<file path="src/rtl/charlie7x5_scan_if.sv">
// charlie7x5_scan_if: pixel-write / commit bus between top logic and the scanner.
// master = top logic (writes rows, commits); slave = charlie7x5_scan.
interface charlie7x5_scan_if;
    logic       wr_en;
    logic [2:0] wr_row;
    logic [4:0] wr_data;
    logic       commit;
    logic       pending;
    logic       frame_sync;

    modport master (
        output wr_en, wr_row, wr_data, commit,
        input  pending, frame_sync
    );

    modport slave (
        input  wr_en, wr_row, wr_data, commit,
        output pending, frame_sync
    );
endinterface

</file>
<file path="src/rtl/charlie7x5_scan.sv">
// charlie7x5_scan: double-buffered 7x5 charlieplex scanner, one anode row per slot.
// Ports: clk, rst_n (async low), bus (write/commit/pending/frame_sync), pin oe/o; dim if CHARLIE7X5_DIM_EN.
module charlie7x5_scan #(
    parameter int TICKS_PER_ROW = 13714,
    parameter int BLANK_TICKS   = 48
) (
    input  logic                  clk,
    input  logic                  rst_n,
    charlie7x5_scan_if.slave      bus,
`ifdef CHARLIE7X5_DIM_EN
    input  logic [3:0]            dim,
`endif
    output logic [6:0]            charlie7x5_oe,
    output logic [6:0]            charlie7x5_o
);
    localparam int TW = (TICKS_PER_ROW > 1) ? $clog2(TICKS_PER_ROW) : 1;
    localparam logic [TW-1:0] TICK_LAST = TW'(TICKS_PER_ROW - 1);
    localparam logic [TW-1:0] TICK_ON   = TW'(BLANK_TICKS);

    logic [2:0]      r_row;
    logic [TW-1:0]   r_tick;
    logic [6:0][4:0] r_front;
    logic [6:0][4:0] r_back;
    logic            r_pending;
    logic            r_fsync;
    logic [6:0]      r_oe;
    logic [6:0]      r_o;

    logic            w_row_end;
    logic            w_swap;
    logic            w_gate;
    logic            w_on;
    logic [4:0]      w_lit;
    logic [6:0]      w_anode;
    logic [6:0]      w_low;
    logic [6:0]      w_cath;
    logic [6:0]      w_oe;
    logic [6:0]      w_o;

    assign w_row_end = (r_tick == TICK_LAST);
    assign w_swap    = w_row_end && (r_row == 3'd6);

`ifdef CHARLIE7X5_DIM_EN
    logic [3:0] r_pwm;
    logic [3:0] r_dim;
    logic [3:0] w_dim;

    // Use the live input on tick 0 so the sample applies to its own row.
    assign w_dim  = (r_tick == '0) ? dim : r_dim;
    assign w_gate = (r_pwm <= w_dim);

    always_ff @(posedge clk or negedge rst_n) begin
        if (!rst_n) begin
            r_pwm <= '0;
            r_dim <= '0;
        end else begin
            r_pwm <= r_pwm + 4'd1;
            if (r_tick == '0) r_dim <= dim;
        end
    end
`else
    assign w_gate = 1'b1;
`endif

    // Columns below the anode keep their pin index; the rest shift up by one.
    always_comb begin
        w_lit   = r_front[r_row];
        w_anode = 7'b1 << r_row;
        w_low   = w_anode - 7'd1;
        w_cath  = ({2'b00, w_lit} & w_low)
                | ({1'b0, w_lit, 1'b0} & ~(w_low | w_anode));
        w_on    = (r_tick >= TICK_ON) && w_gate;
        w_oe    = '0;
        w_o     = '0;
        if (w_on) begin
            w_oe = w_anode | w_cath;
            w_o  = w_anode;
        end
    end

    always_ff @(posedge clk or negedge rst_n) begin
        if (!rst_n) begin
            r_row     <= '0;
            r_tick    <= '0;
            r_front   <= '0;
            r_back    <= '0;
            r_pending <= 1'b0;
            r_fsync   <= 1'b0;
            r_oe      <= '0;
            r_o       <= '0;
        end else begin
            if (w_row_end) begin
                r_tick <= '0;
                r_row  <= (r_row == 3'd6) ? 3'd0 : r_row + 3'd1;
            end else begin
                r_tick <= r_tick + 1'b1;
            end

            // Copy sees back before any same-edge write.
            if (w_swap && r_pending) r_front <= r_back;

            if (bus.wr_en && (bus.wr_row != 3'd7))
                r_back[bus.wr_row] <= bus.wr_data;

            // A commit on the swap edge survives for the next frame.
            r_pending <= bus.commit | (r_pending & ~w_swap);

            r_fsync <= (r_row == 3'd0) && (r_tick == '0);
            r_oe    <= w_oe;
            r_o     <= w_o;
        end
    end

    assign bus.pending    = r_pending;
    assign bus.frame_sync = r_fsync;
    assign charlie7x5_oe  = r_oe;
    assign charlie7x5_o   = r_o;
endmodule

</file>
<file path="src/flat_wrapper.sv">
// flat-port wrapper written by rule: the top's interface ports become plain ports
module charlie7x5_scan_flat 
#(
    parameter int TICKS_PER_ROW = 13714,
    parameter int BLANK_TICKS   = 48
)
  (clk, rst_n, charlie7x5_oe, charlie7x5_o, bus_wr_en, bus_wr_row, bus_wr_data, bus_commit, bus_pending, bus_frame_sync);
  charlie7x5_scan_if bus_i ();
  input  logic clk;
  input  logic rst_n;
  output logic [6:0] charlie7x5_oe;
  output logic [6:0] charlie7x5_o;
  input wire logic [$bits(bus_i.wr_en)-1:0] bus_wr_en;
  input wire logic [$bits(bus_i.wr_row)-1:0] bus_wr_row;
  input wire logic [$bits(bus_i.wr_data)-1:0] bus_wr_data;
  input wire logic [$bits(bus_i.commit)-1:0] bus_commit;
  output wire logic [$bits(bus_i.pending)-1:0] bus_pending;
  output wire logic [$bits(bus_i.frame_sync)-1:0] bus_frame_sync;
  assign bus_i.wr_en = bus_wr_en;
  assign bus_i.wr_row = bus_wr_row;
  assign bus_i.wr_data = bus_wr_data;
  assign bus_i.commit = bus_commit;
  assign bus_pending = bus_i.pending;
  assign bus_frame_sync = bus_i.frame_sync;
  charlie7x5_scan #(.TICKS_PER_ROW(TICKS_PER_ROW), .BLANK_TICKS(BLANK_TICKS)) u_core (.clk(clk), .rst_n(rst_n), .bus(bus_i), .charlie7x5_oe(charlie7x5_oe), .charlie7x5_o(charlie7x5_o));
endmodule
</file>
<file path="config.mk">
export PLATFORM = ihp-sg13g2
export DESIGN_NAME = charlie7x5_scan_flat
export DESIGN_NICKNAME = d
export VERILOG_FILES = /design/src/rtl/charlie7x5_scan_if.sv /design/src/rtl/charlie7x5_scan.sv /design/src/flat_wrapper.sv
export SDC_FILE = /design/constraint.sdc
export NUM_CORES = 1
export LEC_CHECK = 0
export BUFFER_PORTS_ARGS = -buffer_cell sg13g2_buf_4
export CAP_MARGIN = 20
export CELL_PAD_IN_SITES_DETAIL_PLACEMENT = 1
export CELL_PAD_IN_SITES_GLOBAL_PLACEMENT = 1
export CORE_MARGIN = 20
export CORE_UTILIZATION = 50
export CTS_CLUSTER_DIAMETER = 150
export DETAILED_ROUTE_END_ITERATION = 12
export PLACE_DENSITY = 0.81
export SKIP_LAST_GASP = 1
export SYNTH_ARGS = -nofsm -noshare
export SYNTH_HDL_FRONTEND = slang
export SYNTH_SLANG_ARGS = --single-unit
</file>
<file path="constraint.sdc">
create_clock -name clk -period 1.49 [get_ports clk]
set_clock_uncertainty 0.1 [all_clocks]
set_input_delay 0.298 -clock clk [delete_from_list [all_inputs] [get_ports clk]]
set_output_delay 0.298 -clock clk [all_outputs]
set_load 0.005 [all_outputs]
</file>
==> results of run 1 <==
## kinds of logic (layout without fill, tap and decap cells)
| kind of cell | Yosys count | count (layout) | share of synthesized area [%] |
|---|---|---|---|
| flops | 102 | 102 | 63.24 |
| simple gates | 88 | 88 | 9.943 |
| mux | 79 | 79 | 19.15 |
| buf+inv | 31 | 125 | 3.284 |
| compound gates | 18 | 18 | 2.364 |
| xor+xnor | 11 | 11 | 2.021 |
## worst paths after layout
path	startpoint	to	slack [ns]	cells after the start
worst max register to register	u_core.r_tick[5]	u_core.r_front[30]	0.07	7
max in group asynchronous	rst_n	u_core.bus.frame_sync	0.78	3
worst min register to register	u_core.r_tick[5]	u_core.r_tick[5]	0.21	1
worst min-delay path	bus_wr_data[4]	u_core.r_back[19]	0.07	2
min in group asynchronous	rst_n	u_core.r_back[23]	0.08	1
worst max-delay path	u_core.r_tick[5]	u_core.r_front[30]	0.07	7
## per-layer routing
metal   up-vias  part of all wire (%)  track usage, %
Metal5        -                 0.023               0
Metal3       43                    45           10.51
Metal2     1282                    53           16.43
Metal1     1411                     -               -
Metal4        2                   1.5               0
## metrics by stage
step           util [%]  std cells  setup TNS, ns
2_1_floorplan         -        329              0
3_3_place_gp      56.68        391              0
3_5_place_dp      56.68        391       -0.03021
4_1_cts           59.64        418              0
5_1_grt           59.96        423              0
6_report          59.96        423              0
## cell usage after synthesis (all sizes together), types with 5 or more instances
cell	count	area share (%)
dfrbpq	102	63
nand2	14	1.3
a21oi	8	0.92
xnor2	8	1.5
buf	18	2.4
nor2b	6	0.69
nand2b	7	0.80
nand4	5	0.69
nor2	20	1.8
mux2	75	17
nor3	10	1.1
nand3	12	1.4
inv	13	0.90
## cell type report
| cell class | count | area, µm² |
|---|---|---|
| repair buffers | 85 | 923.5 |
| inverters | 13 | 70.76 |
| clock buffers | 17 | 391.9 |
| multi-input cells | 196 | 2645 |
| flip-flops and latches | 102 | 5000 |
| fillers | 857 | 6067 |
| clock inverters | 10 | 54.43 |
## sequential cells by signal (all words and copies together), names as in the netlist
signal / flops
u_core.bus.frame_sync: 1
u_core.charlie7x5_o: 7
u_core.r_front: 35
u_core.bus.pending: 1
u_core.r_back: 35
u_core.r_tick: 14
u_core.r_row: 3
u_core.charlie7x5_oe: 6
## worst max-delay path, cell delays in order, from the launching register on
cell and delay (ns):
dfrbpq_2 0.21, nor4_2 0.18, and4_1 0.21, nand4_1 0.15, buf_8 0.13, buf_2 0.09
buf_8 0.09, mux2_1 0.14
## power breakdown
part / total (mW) / switching, mW / internal, mW
logic: 0.207 / 0.0803 / 0.126
clock network: 1.48 / 0.652 / 0.831
registers: 4.00 / 0.0698 / 3.93
## repair_timing
action                     CTS  global route
resized for setup            1             2
setup endpoints to repair   16            26
pin swaps                    1             2
setup buffers                0             4
hold buffers                 0             1
hold endpoints to repair     0             1
==> reports/results.tsv, run 1 <==
stage	metric	value	unit
run_status	status	finished with violations	
run_status	failed_checks	fanout limit	
timing	drv_fanout	1	
route	drc	0	
place	place.gp.congestion	0.5072	
setup_path	cp-end-kind	register	
route	dr.first_iter.drc_count	114	
route	wl_metal2	6.964	mm
finish	final_common_cell	dfrbpq_1	
power_and_ir_drop	total_leakage_power	404.8	nW
setup_path	worstSetupPathType	register to register	
power_and_ir_drop	p_per_area	625.8	nW/µm²
timing	relSlewSlack	88.61	%
timing	finalHoldViolCount	0	
timing	setup_viol	0	
yosys	syn_area	7902	µm²
yosys	syn-mean-instance-area	24.02	µm²
setup_path	arrival	1.54	ns
route	drtAntennaViolNets	0	
timing	holdWs	0.07156	ns
clock_network	cts.path.max_buffers	2	
finish	fin_area	9087	µm²
yosys	synth_ff_type	dfrbpq_1	
floorplan	start_util	52.14	%
global_routing	grt_pass1_vias	2866	
floorplan	dieArea	27460	µm²
power_and_ir_drop	ir_drop	0.003977	V
setup_path	crit_fanout	8	
timing	worst_pin_slew	0.2856	ns
clock_network	insertion_delay	0.34	ns
setup_path	worstPathRequired	1.61	ns
global_routing	overflow	0	
route	dr_wl_metal3	5.866	mm
finish	syn2layout_area_growth	14.99	%
clock_network	htree_num_levels	4	
floorplan	design.portCount	28	
finish	finish.net_count	427	
timing	period_share	95.10	%
floorplan	rows	32	
global_routing	grt_usage	6.568	%
route	vias	2738	
finish	diodes	0	
global_routing	grt_max_degree	17	
clock_network	cts_sinks	102	
floorplan	die_width	165.7	µm
power_and_ir_drop	power	5.686	mW
finish	final_cell_mix	100 x dfrbpq_1, 75 x mux2_1, 42 x buf_1	
yosys	ys_ff_latch	102	
yosys	synth_fp_nets	341	
finish	drive_gt1_share	14.66	%
timing	rsz0062_at_grt	no	
setup_path	startpoint_type	register	
timing	finalCriticalPeriod	1.417	ns
yosys	ys_seq_area_share	63.24	%
timing	max_freq	705.7	MHz
place	io_buffers	27	
route	wirelength	13.03	mm
clock_network	tritoncts	built	
place	placed_area	8589	µm²
route	wl_metal4	198	µm
global_routing	grt_pass1_wl	20.28	mm
timing	setup_ws	0.07300	ns
clock_network	cts.root.buffer_cell	buf_4	
flow_run	maxCapViolCount	0	
global_routing	antenna_found_initial	0	
floorplan	core	15150	µm²
hold_path	min-delay-path-class	primary input to register	
timing	report.final.slew_viol_count	0	
yosys	syn_inst	329	
route	wire_per_inst	30.81	µm
yosys	yosys.cell_types.count	28	
place	dp_hpwl	9.765	mm
floorplan	taps	0	
route	first_pass_iters	4	
place	place_ws	-0.01490	ns
floorplan	die_h	165.7	µm
clock_network	path_clk_slew	0.04	ns
yosys	synth_warnings	1	
route	viasPerCell	6.473	
clock_network	numCtsBuffers	17	
No activity file was read; power rests on OpenSTA's default activity.
==> inputs of run 2 (changes only) <==
CORE_MARGIN = 17   (was 20)
CTS_CLUSTER_SIZE = 8   (was default)
PLACE_DENSITY = default   (was 0.81)
PLACE_DENSITY_LB_ADDON = 0.1   (was default)
==> run 2 against run 1 <==
Critical path depth shrank 1. Combinational power fell by 3%. Sequential power barely moved. Register-to-register slack better by 0.03 ns. First-iteration DRC count is 43% lower. The run still ends with fanout limit unresolved. Flip-flop and latch count unchanged. Via count is 5.8% lower.
==> reports/results.tsv, run 2 (synthesized netlist as in run 1, its figures left out) <==
stage	metric	value	unit	change
timing	setup_viol	0		unchanged
finish	drive_gt1_share	14.91	%	was 14.66%
finish	diodes	0		unchanged
run_status	failed_checks	fanout limit		unchanged
route	wl_metal2	6.207	mm	was 6.964 mm
setup_path	cp-end-kind	register		unchanged
timing	worst_pin_slew	0.2562	ns	was 0.2856 ns
timing	relSlewSlack	89.78	%	was 88.61%
timing	drv_fanout	1		unchanged
floorplan	die_h	159.7	µm	was 165.7 µm
setup_path	crit_chain	nor4_2, and4_1, nand4_1, buf_4, buf_2, mux2_1		was nor4_2, and4_1, nand4_1, buf_8, buf_2, buf_8, mux2_1
route	dr.max_layer_used	Metal4		was Metal5
floorplan	rows	32		unchanged
clock_network	htree_num_levels	4		unchanged
timing	period_share	93.07	%	was 95.10%
setup_path	arrival	1.50	ns	was 1.54 ns
global_routing	overflow	0		unchanged
floorplan	design.portCount	28		unchanged
clock_network	cts_hold_buf	0		unchanged
finish	syn2layout_area_growth	12.97	%	was 14.99%
global_routing	grt_pass1_wl	19.84	mm	was 20.28 mm
power_and_ir_drop	total_leakage_power	412.4	nW	was 404.8 nW
finish	final_common_cell	dfrbpq_1		unchanged
route	viasPerCell	6.306		was 6.473
route	wl_metal4	28	µm	was 198 µm
timing	max_freq	721.1	MHz	was 705.7 MHz
setup_path	worstPathRequired	1.61	ns	about the same
setup_path	startpoint	u_core.r_tick[1]		was u_core.r_tick[5]
hold_path	hold_start	bus_commit		was bus_wr_data[4]
timing	fin_tns_setup	0	ns	unchanged
power_and_ir_drop	p_per_area	636.5	nW/µm²	was 625.8 nW/µm²
power_and_ir_drop	ir_drop	0.005885	V	was 0.003977 V
timing	rsz0062_at_grt	no		unchanged
timing	finalCriticalPeriod	1.387	ns	was 1.417 ns
route	dr.first_iter.drc_count	65		was 114
setup_path	rr_startpoint	u_core.r_tick[1]		was u_core.r_tick[5]
hold_path	min-delay-path-class	primary input to register		unchanged
finish	finish.net_count	413		was 427
clock_network	cts.path.max_buffers	2		unchanged
global_routing	antenna_found_initial	0		unchanged
flow_run	maxCapViolCount	0		unchanged
setup_path	startpoint_type	register		unchanged
clock_network	numCtsBuffers	17		unchanged
setup_path	path_delay_family	simple AND/OR/NAND/NOR gates		unchanged
global_routing	grt_pass1_vias	2921		was 2866
global_routing	grt_max_degree	17		unchanged
place	place.gp.congestion	0.4888		was 0.5072
finish	final_cell_mix	102 x dfrbpq_1, 75 x mux2_1, 31 x buf_4		was 100 x dfrbpq_1, 75 x mux2_1, 42 x buf_1
floorplan	start_util	52.14	%	unchanged
floorplan	taps	0		unchanged
clock_network	cts.root.buffer_cell	buf_4		unchanged
finish	reg_top3	u_core.r_back (35), u_core.r_front (35), u_core.r_tick (14)		unchanged
clock_network	path_clk_slew	0.04	ns	about the same
setup_path	slowest_stage	dfrbpq_1		was dfrbpq_2
place	io_buffers	27		unchanged
finish	stdcell_count	409		was 423
run_status	status	finished with violations		unchanged
clock_network	insertion_delay	0.33	ns	was 0.34 ns
route	vias	2579		was 2738
clock_network	cts_resized	0		was 1
setup_path	cp_num_buf_inv	2		was 3
global_routing	grt_usage	6.845	%	was 6.568%
route	dr_wl_metal3	5.847	mm	was 5.866 mm
timing	report.final.slew_viol_count	0		unchanged
route	wire_per_inst	29.54	µm	was 30.81 µm
route	drtAntennaViolNets	0		unchanged
place	placed_cells	382		was 391
finish	fin_area	8927	µm²	was 9087 µm²
clock_network	cts_sinks	102		unchanged
setup_path	worstSetupPathType	register to register		unchanged
place	dp_hpwl	9.368	mm	was 9.765 mm
setup_path	crit_fanout	8		unchanged
route	first_pass_iters	4		unchanged
place	placed_area	8466	µm²	was 8589 µm²
floorplan	core	15150	µm²	unchanged
floorplan	dieArea	25510	µm²	was 27460 µm²
floorplan	die_width	159.7	µm	was 165.7 µm
timing	finalHoldViolCount	0		unchanged
setup_path	slowest_delay	0.22	ns	was 0.21 ns
clock_network	tritoncts	built		unchanged
clock_network	post-cts-setup-buffer-count	0		unchanged
route	wirelength	12.08	mm	was 13.03 mm
route	drc	0		unchanged
[run 2: changes by cell type in the layout (fill, tap and decap cells not counted), sizes merged]
cell	previous run	this run
dlygate4sd3	1	0
buf	101	88
[run 2: worst paths after layout]
path / endpoint / slack (ns) / depth (start not counted)
worst max-delay path: u_core.r_front[17] / 0.10 / 6
worst min-delay path: u_core.bus.pending / 0.02 / 2
worst max register to register: u_core.r_front[17] / 0.10 / 6
worst min register to register: u_core.r_tick[6] / 0.21 / 1
max in group asynchronous: u_core.charlie7x5_oe[0] / 0.78 / 3
min in group asynchronous: u_core.r_back[13] / 0.07 / 1
[run 2: cell type report]
type,count,area [µm²]
multi-input combinational,196,2660
fill,871,6227
inverter,13,70.76
clock buffer,17,391.9
timing repair buffer,71,753.0
clock inverter,10,54.43
sequential,102,4997
[run 2: per-stage QoR]
step | power, mW | worst slack (ns) | utilization [%] | hold WS, ns
2_1_floorplan | 4.127 | 0.2019 | - | 0.1667
3_3_place_gp | 4.242 | 0.1098 | 55.87 | 0.1888
3_5_place_dp | 4.252 | 0.07391 | 55.87 | 0.1878
4_1_cts | 5.722 | 0.01517 | 58.81 | 0.008800
5_1_grt | 5.849 | 0.003326 | 58.91 | 0.001275
6_report | 5.682 | 0.1033 | 58.91 | 0.02453
[run 2: metal layers]
layer	vias up	GRT usage (%)
Metal1	1392	-
Metal2	1182	15.67
Metal3	5	12.09
Metal4	0	0
Metal5	-	0
[run 2: power by group]
group	total (mW)	switching, mW	internal (mW)
Clock	1.48	0.645	0.830
Sequential	4.01	0.0787	3.93
Combinational	0.200	0.0768	0.124
==> inputs of run 3 (changes only) <==
CORE_MARGIN = default   (was 17)
==> run 3 against run 2 <==
The flow still finishes with violations (fanout limit). Count of clock-buffer cells in the layout stayed put. Sequential power about the same. Setup slack worse by 0.010 ns. Utilization up 0.23 points. Global-route usage is 0.14 points higher. Design area increased by 0.39%. Critical path depth unchanged. Sequential share of layout area is 0.22 points lower. Largest cell class unchanged. Highest routed layer unchanged.
==> reports/results.tsv, run 3 (synthesized netlist as in run 1, its figures left out) <==
stage	metric	value	unit	change
timing	worst_pin_slew	0.2617	ns	was 0.2562 ns
setup_path	rr_startpoint	u_core.r_tick[2]		was u_core.r_tick[1]
floorplan	rows	32		unchanged
finish	syn2layout_area_growth	13.41	%	was 12.97%
timing	rsz0062_at_grt	no		unchanged
setup_path	slowest_delay	0.22	ns	about the same
timing	fin_tns_setup	0	ns	unchanged
finish	drive_gt1_share	14.81	%	was 14.91%
route	first_pass_iters	4		unchanged
place	placed_area	8482	µm²	was 8466 µm²
timing	drv_fanout	1		unchanged
global_routing	grt_pass1_wl	20.32	mm	was 19.84 mm
place	place_ws	0.09752	ns	was 0.07391 ns
clock_network	insertion_delay	0.33	ns	about the same
finish	fill_cells	844		was 871
setup_path	worstPathRequired	1.60	ns	was 1.61 ns
finish	reg_top3	u_core.r_back (35), u_core.r_front (35), u_core.r_tick (14)		unchanged
setup_path	r2r_end	u_core.r_front[7]		was u_core.r_front[17]
power_and_ir_drop	power	5.675	mW	was 5.682 mW
timing	finalHoldViolCount	0		unchanged
timing	report.final.slew_viol_count	0		unchanged
route	vias	2622		was 2579
hold_path	min-delay-path-class	primary input to asynchronous set/reset pin		was primary input to register
clock_network	htree_num_levels	4		unchanged
power_and_ir_drop	p_per_area	633.3	nW/µm²	was 636.5 nW/µm²
place	dp_hpwl	9.626	mm	was 9.368 mm
setup_path	worstSetupPathType	register to register		unchanged
clock_network	cts.path.max_buffers	2		unchanged
setup_path	crit_chain	nor4_2, and4_1, nand4_1, buf_4, buf_2, mux2_1		unchanged
clock_network	cts_sinks	102		unchanged
power_and_ir_drop	total_leakage_power	415.8	nW	was 412.4 nW
timing	setup_ws	0.09288	ns	was 0.1033 ns
route	wirelength	12.44	mm	was 12.08 mm
timing	setup_viol	0		unchanged
clock_network	numCtsBuffers	17		unchanged
route	wl_metal4	89	µm	was 28 µm
setup_path	crit_fanout	8		unchanged
finish	finish.net_count	416		was 413
route	wire_per_inst	30.19	µm	was 29.54 µm
run_status	failed_checks	fanout limit		unchanged
route	drc	0		unchanged
global_routing	overflow	0		unchanged
global_routing	grt_usage	6.988	%	was 6.845%
global_routing	antenna_found_initial	0		unchanged
setup_path	reg2reg_slack	0.09	ns	was 0.10 ns
floorplan	taps	0		unchanged
floorplan	die_width	160.7	µm	was 159.7 µm
route	wl_metal2	6.606	mm	was 6.207 mm
clock_network	cts.root.buffer_cell	buf_4		unchanged
finish	diodes	0		unchanged
timing	finalCriticalPeriod	1.397	ns	was 1.387 ns
finish	stdcell_count	412		was 409
timing	period_share	93.77	%	was 93.07%
clock_network	post-cts-setup-buffer-count	0		unchanged
finish	seq_area	4997	µm²	unchanged
run_status	status	finished with violations		unchanged
setup_path	rr_worst_depth	6		unchanged
finish	final_cell_mix	102 x dfrbpq_1, 75 x mux2_1, 32 x buf_1		was 102 x dfrbpq_1, 75 x mux2_1, 31 x buf_4
timing	holdWs	0.07734	ns	was 0.02453 ns
setup_path	arrival	1.51	ns	was 1.50 ns
route	drtAntennaViolNets	0		unchanged
route	dr_wl_metal3	5.743	mm	was 5.847 mm
finish	final_common_cell	dfrbpq_1		unchanged
setup_path	cp-end-kind	register		unchanged
global_routing	grt_pass1_vias	2944		was 2921
flow_run	maxCapViolCount	0		unchanged
timing	max_freq	715.8	MHz	was 721.1 MHz
finish	fin_area	8961	µm²	was 8927 µm²
floorplan	die_h	160.7	µm	was 159.7 µm
route	dr.first_iter.drc_count	121		was 65
floorplan	dieArea	25830	µm²	was 25510 µm²
clock_network	tritoncts	built		unchanged
timing	relSlewSlack	89.56	%	was 89.78%
global_routing	grt_max_degree	17		unchanged
setup_path	slowest_stage	dfrbpq_1		unchanged
route	viasPerCell	6.364		was 6.306
place	io_buffers	27		unchanged
finish	finish.utilization	59.14	%	was 58.91%
place	placed_cells	384		was 382
setup_path	startpoint_type	register		unchanged
floorplan	core	15150	µm²	unchanged
clock_network	path_clk_slew	0.04	ns	about the same
power_and_ir_drop	ir_drop	0.01047	V	was 0.005885 V
floorplan	start_util	52.14	%	unchanged
floorplan	design.portCount	28		unchanged
finish	multi_input_area	2660	µm²	unchanged
place	place.gp.congestion	0.4871		was 0.4888
## run 3: worst max-delay path by stage
stage                           from                 end  slack, ns  cells after the start
finish              u_core.r_tick[2]   u_core.r_front[7]       0.09                      6
global route        u_core.r_tick[2]   u_core.r_front[9]      0.001                      6
CTS                 u_core.r_tick[9]  u_core.bus.pending       0.09                      6
detailed placement  u_core.r_tick[9]  u_core.bus.pending        0.1                      6
global placement    u_core.r_tick[9]   u_core.r_front[9]       0.15                      6
floorplan           u_core.r_tick[0]   u_core.r_front[6]       0.20                      7
## run 3: what timing repair did
item,CTS,global route
gates resized for setup,0,3
endpoints found under the hold margin,0,1
endpoints found under the setup margin,0,27
hold buffers,0,1
## run 3: worst max-delay path, delay by kind of cell (launching register included)
| kind | cells | cell delay, ns |
|---|---|---|
| flip-flops | 1 | 0.22 |
| buffers and inverters | 2 | 0.27 |
| multiplexers | 1 | 0.16 |
| AND/OR/NAND/NOR | 3 | 0.52 |
## run 3: report_power, final
| part | total, mW | internal (mW) | switching (mW) |
|---|---|---|---|
| registers | 4.00 | 3.93 | 0.0729 |
| logic | 0.204 | 0.124 | 0.0798 |
| clock network | 1.47 | 0.830 | 0.641 |
| total | 5.68 | 4.88 | 0.794 |
## run 3: area by class of cell
class / count / area share, %
flip-flops and latches: 102 / 55.76
repair buffers: 74 / 8.787
clock inverters: 10 / 0.6074
inverters: 13 / 0.7896
clock buffers: 17 / 4.373
multi-input cells: 196 / 29.68
## run 3: routing by layer
layer   vias to the layer above  part of all wire [%]  global-route usage (%)
Metal1                     1394                     -                       -
Metal2                     1208                    53                   17.03
Metal3                       20                    46                   11.53
Metal4                        0                  0.72                       0
Metal5                        -                     0                       0
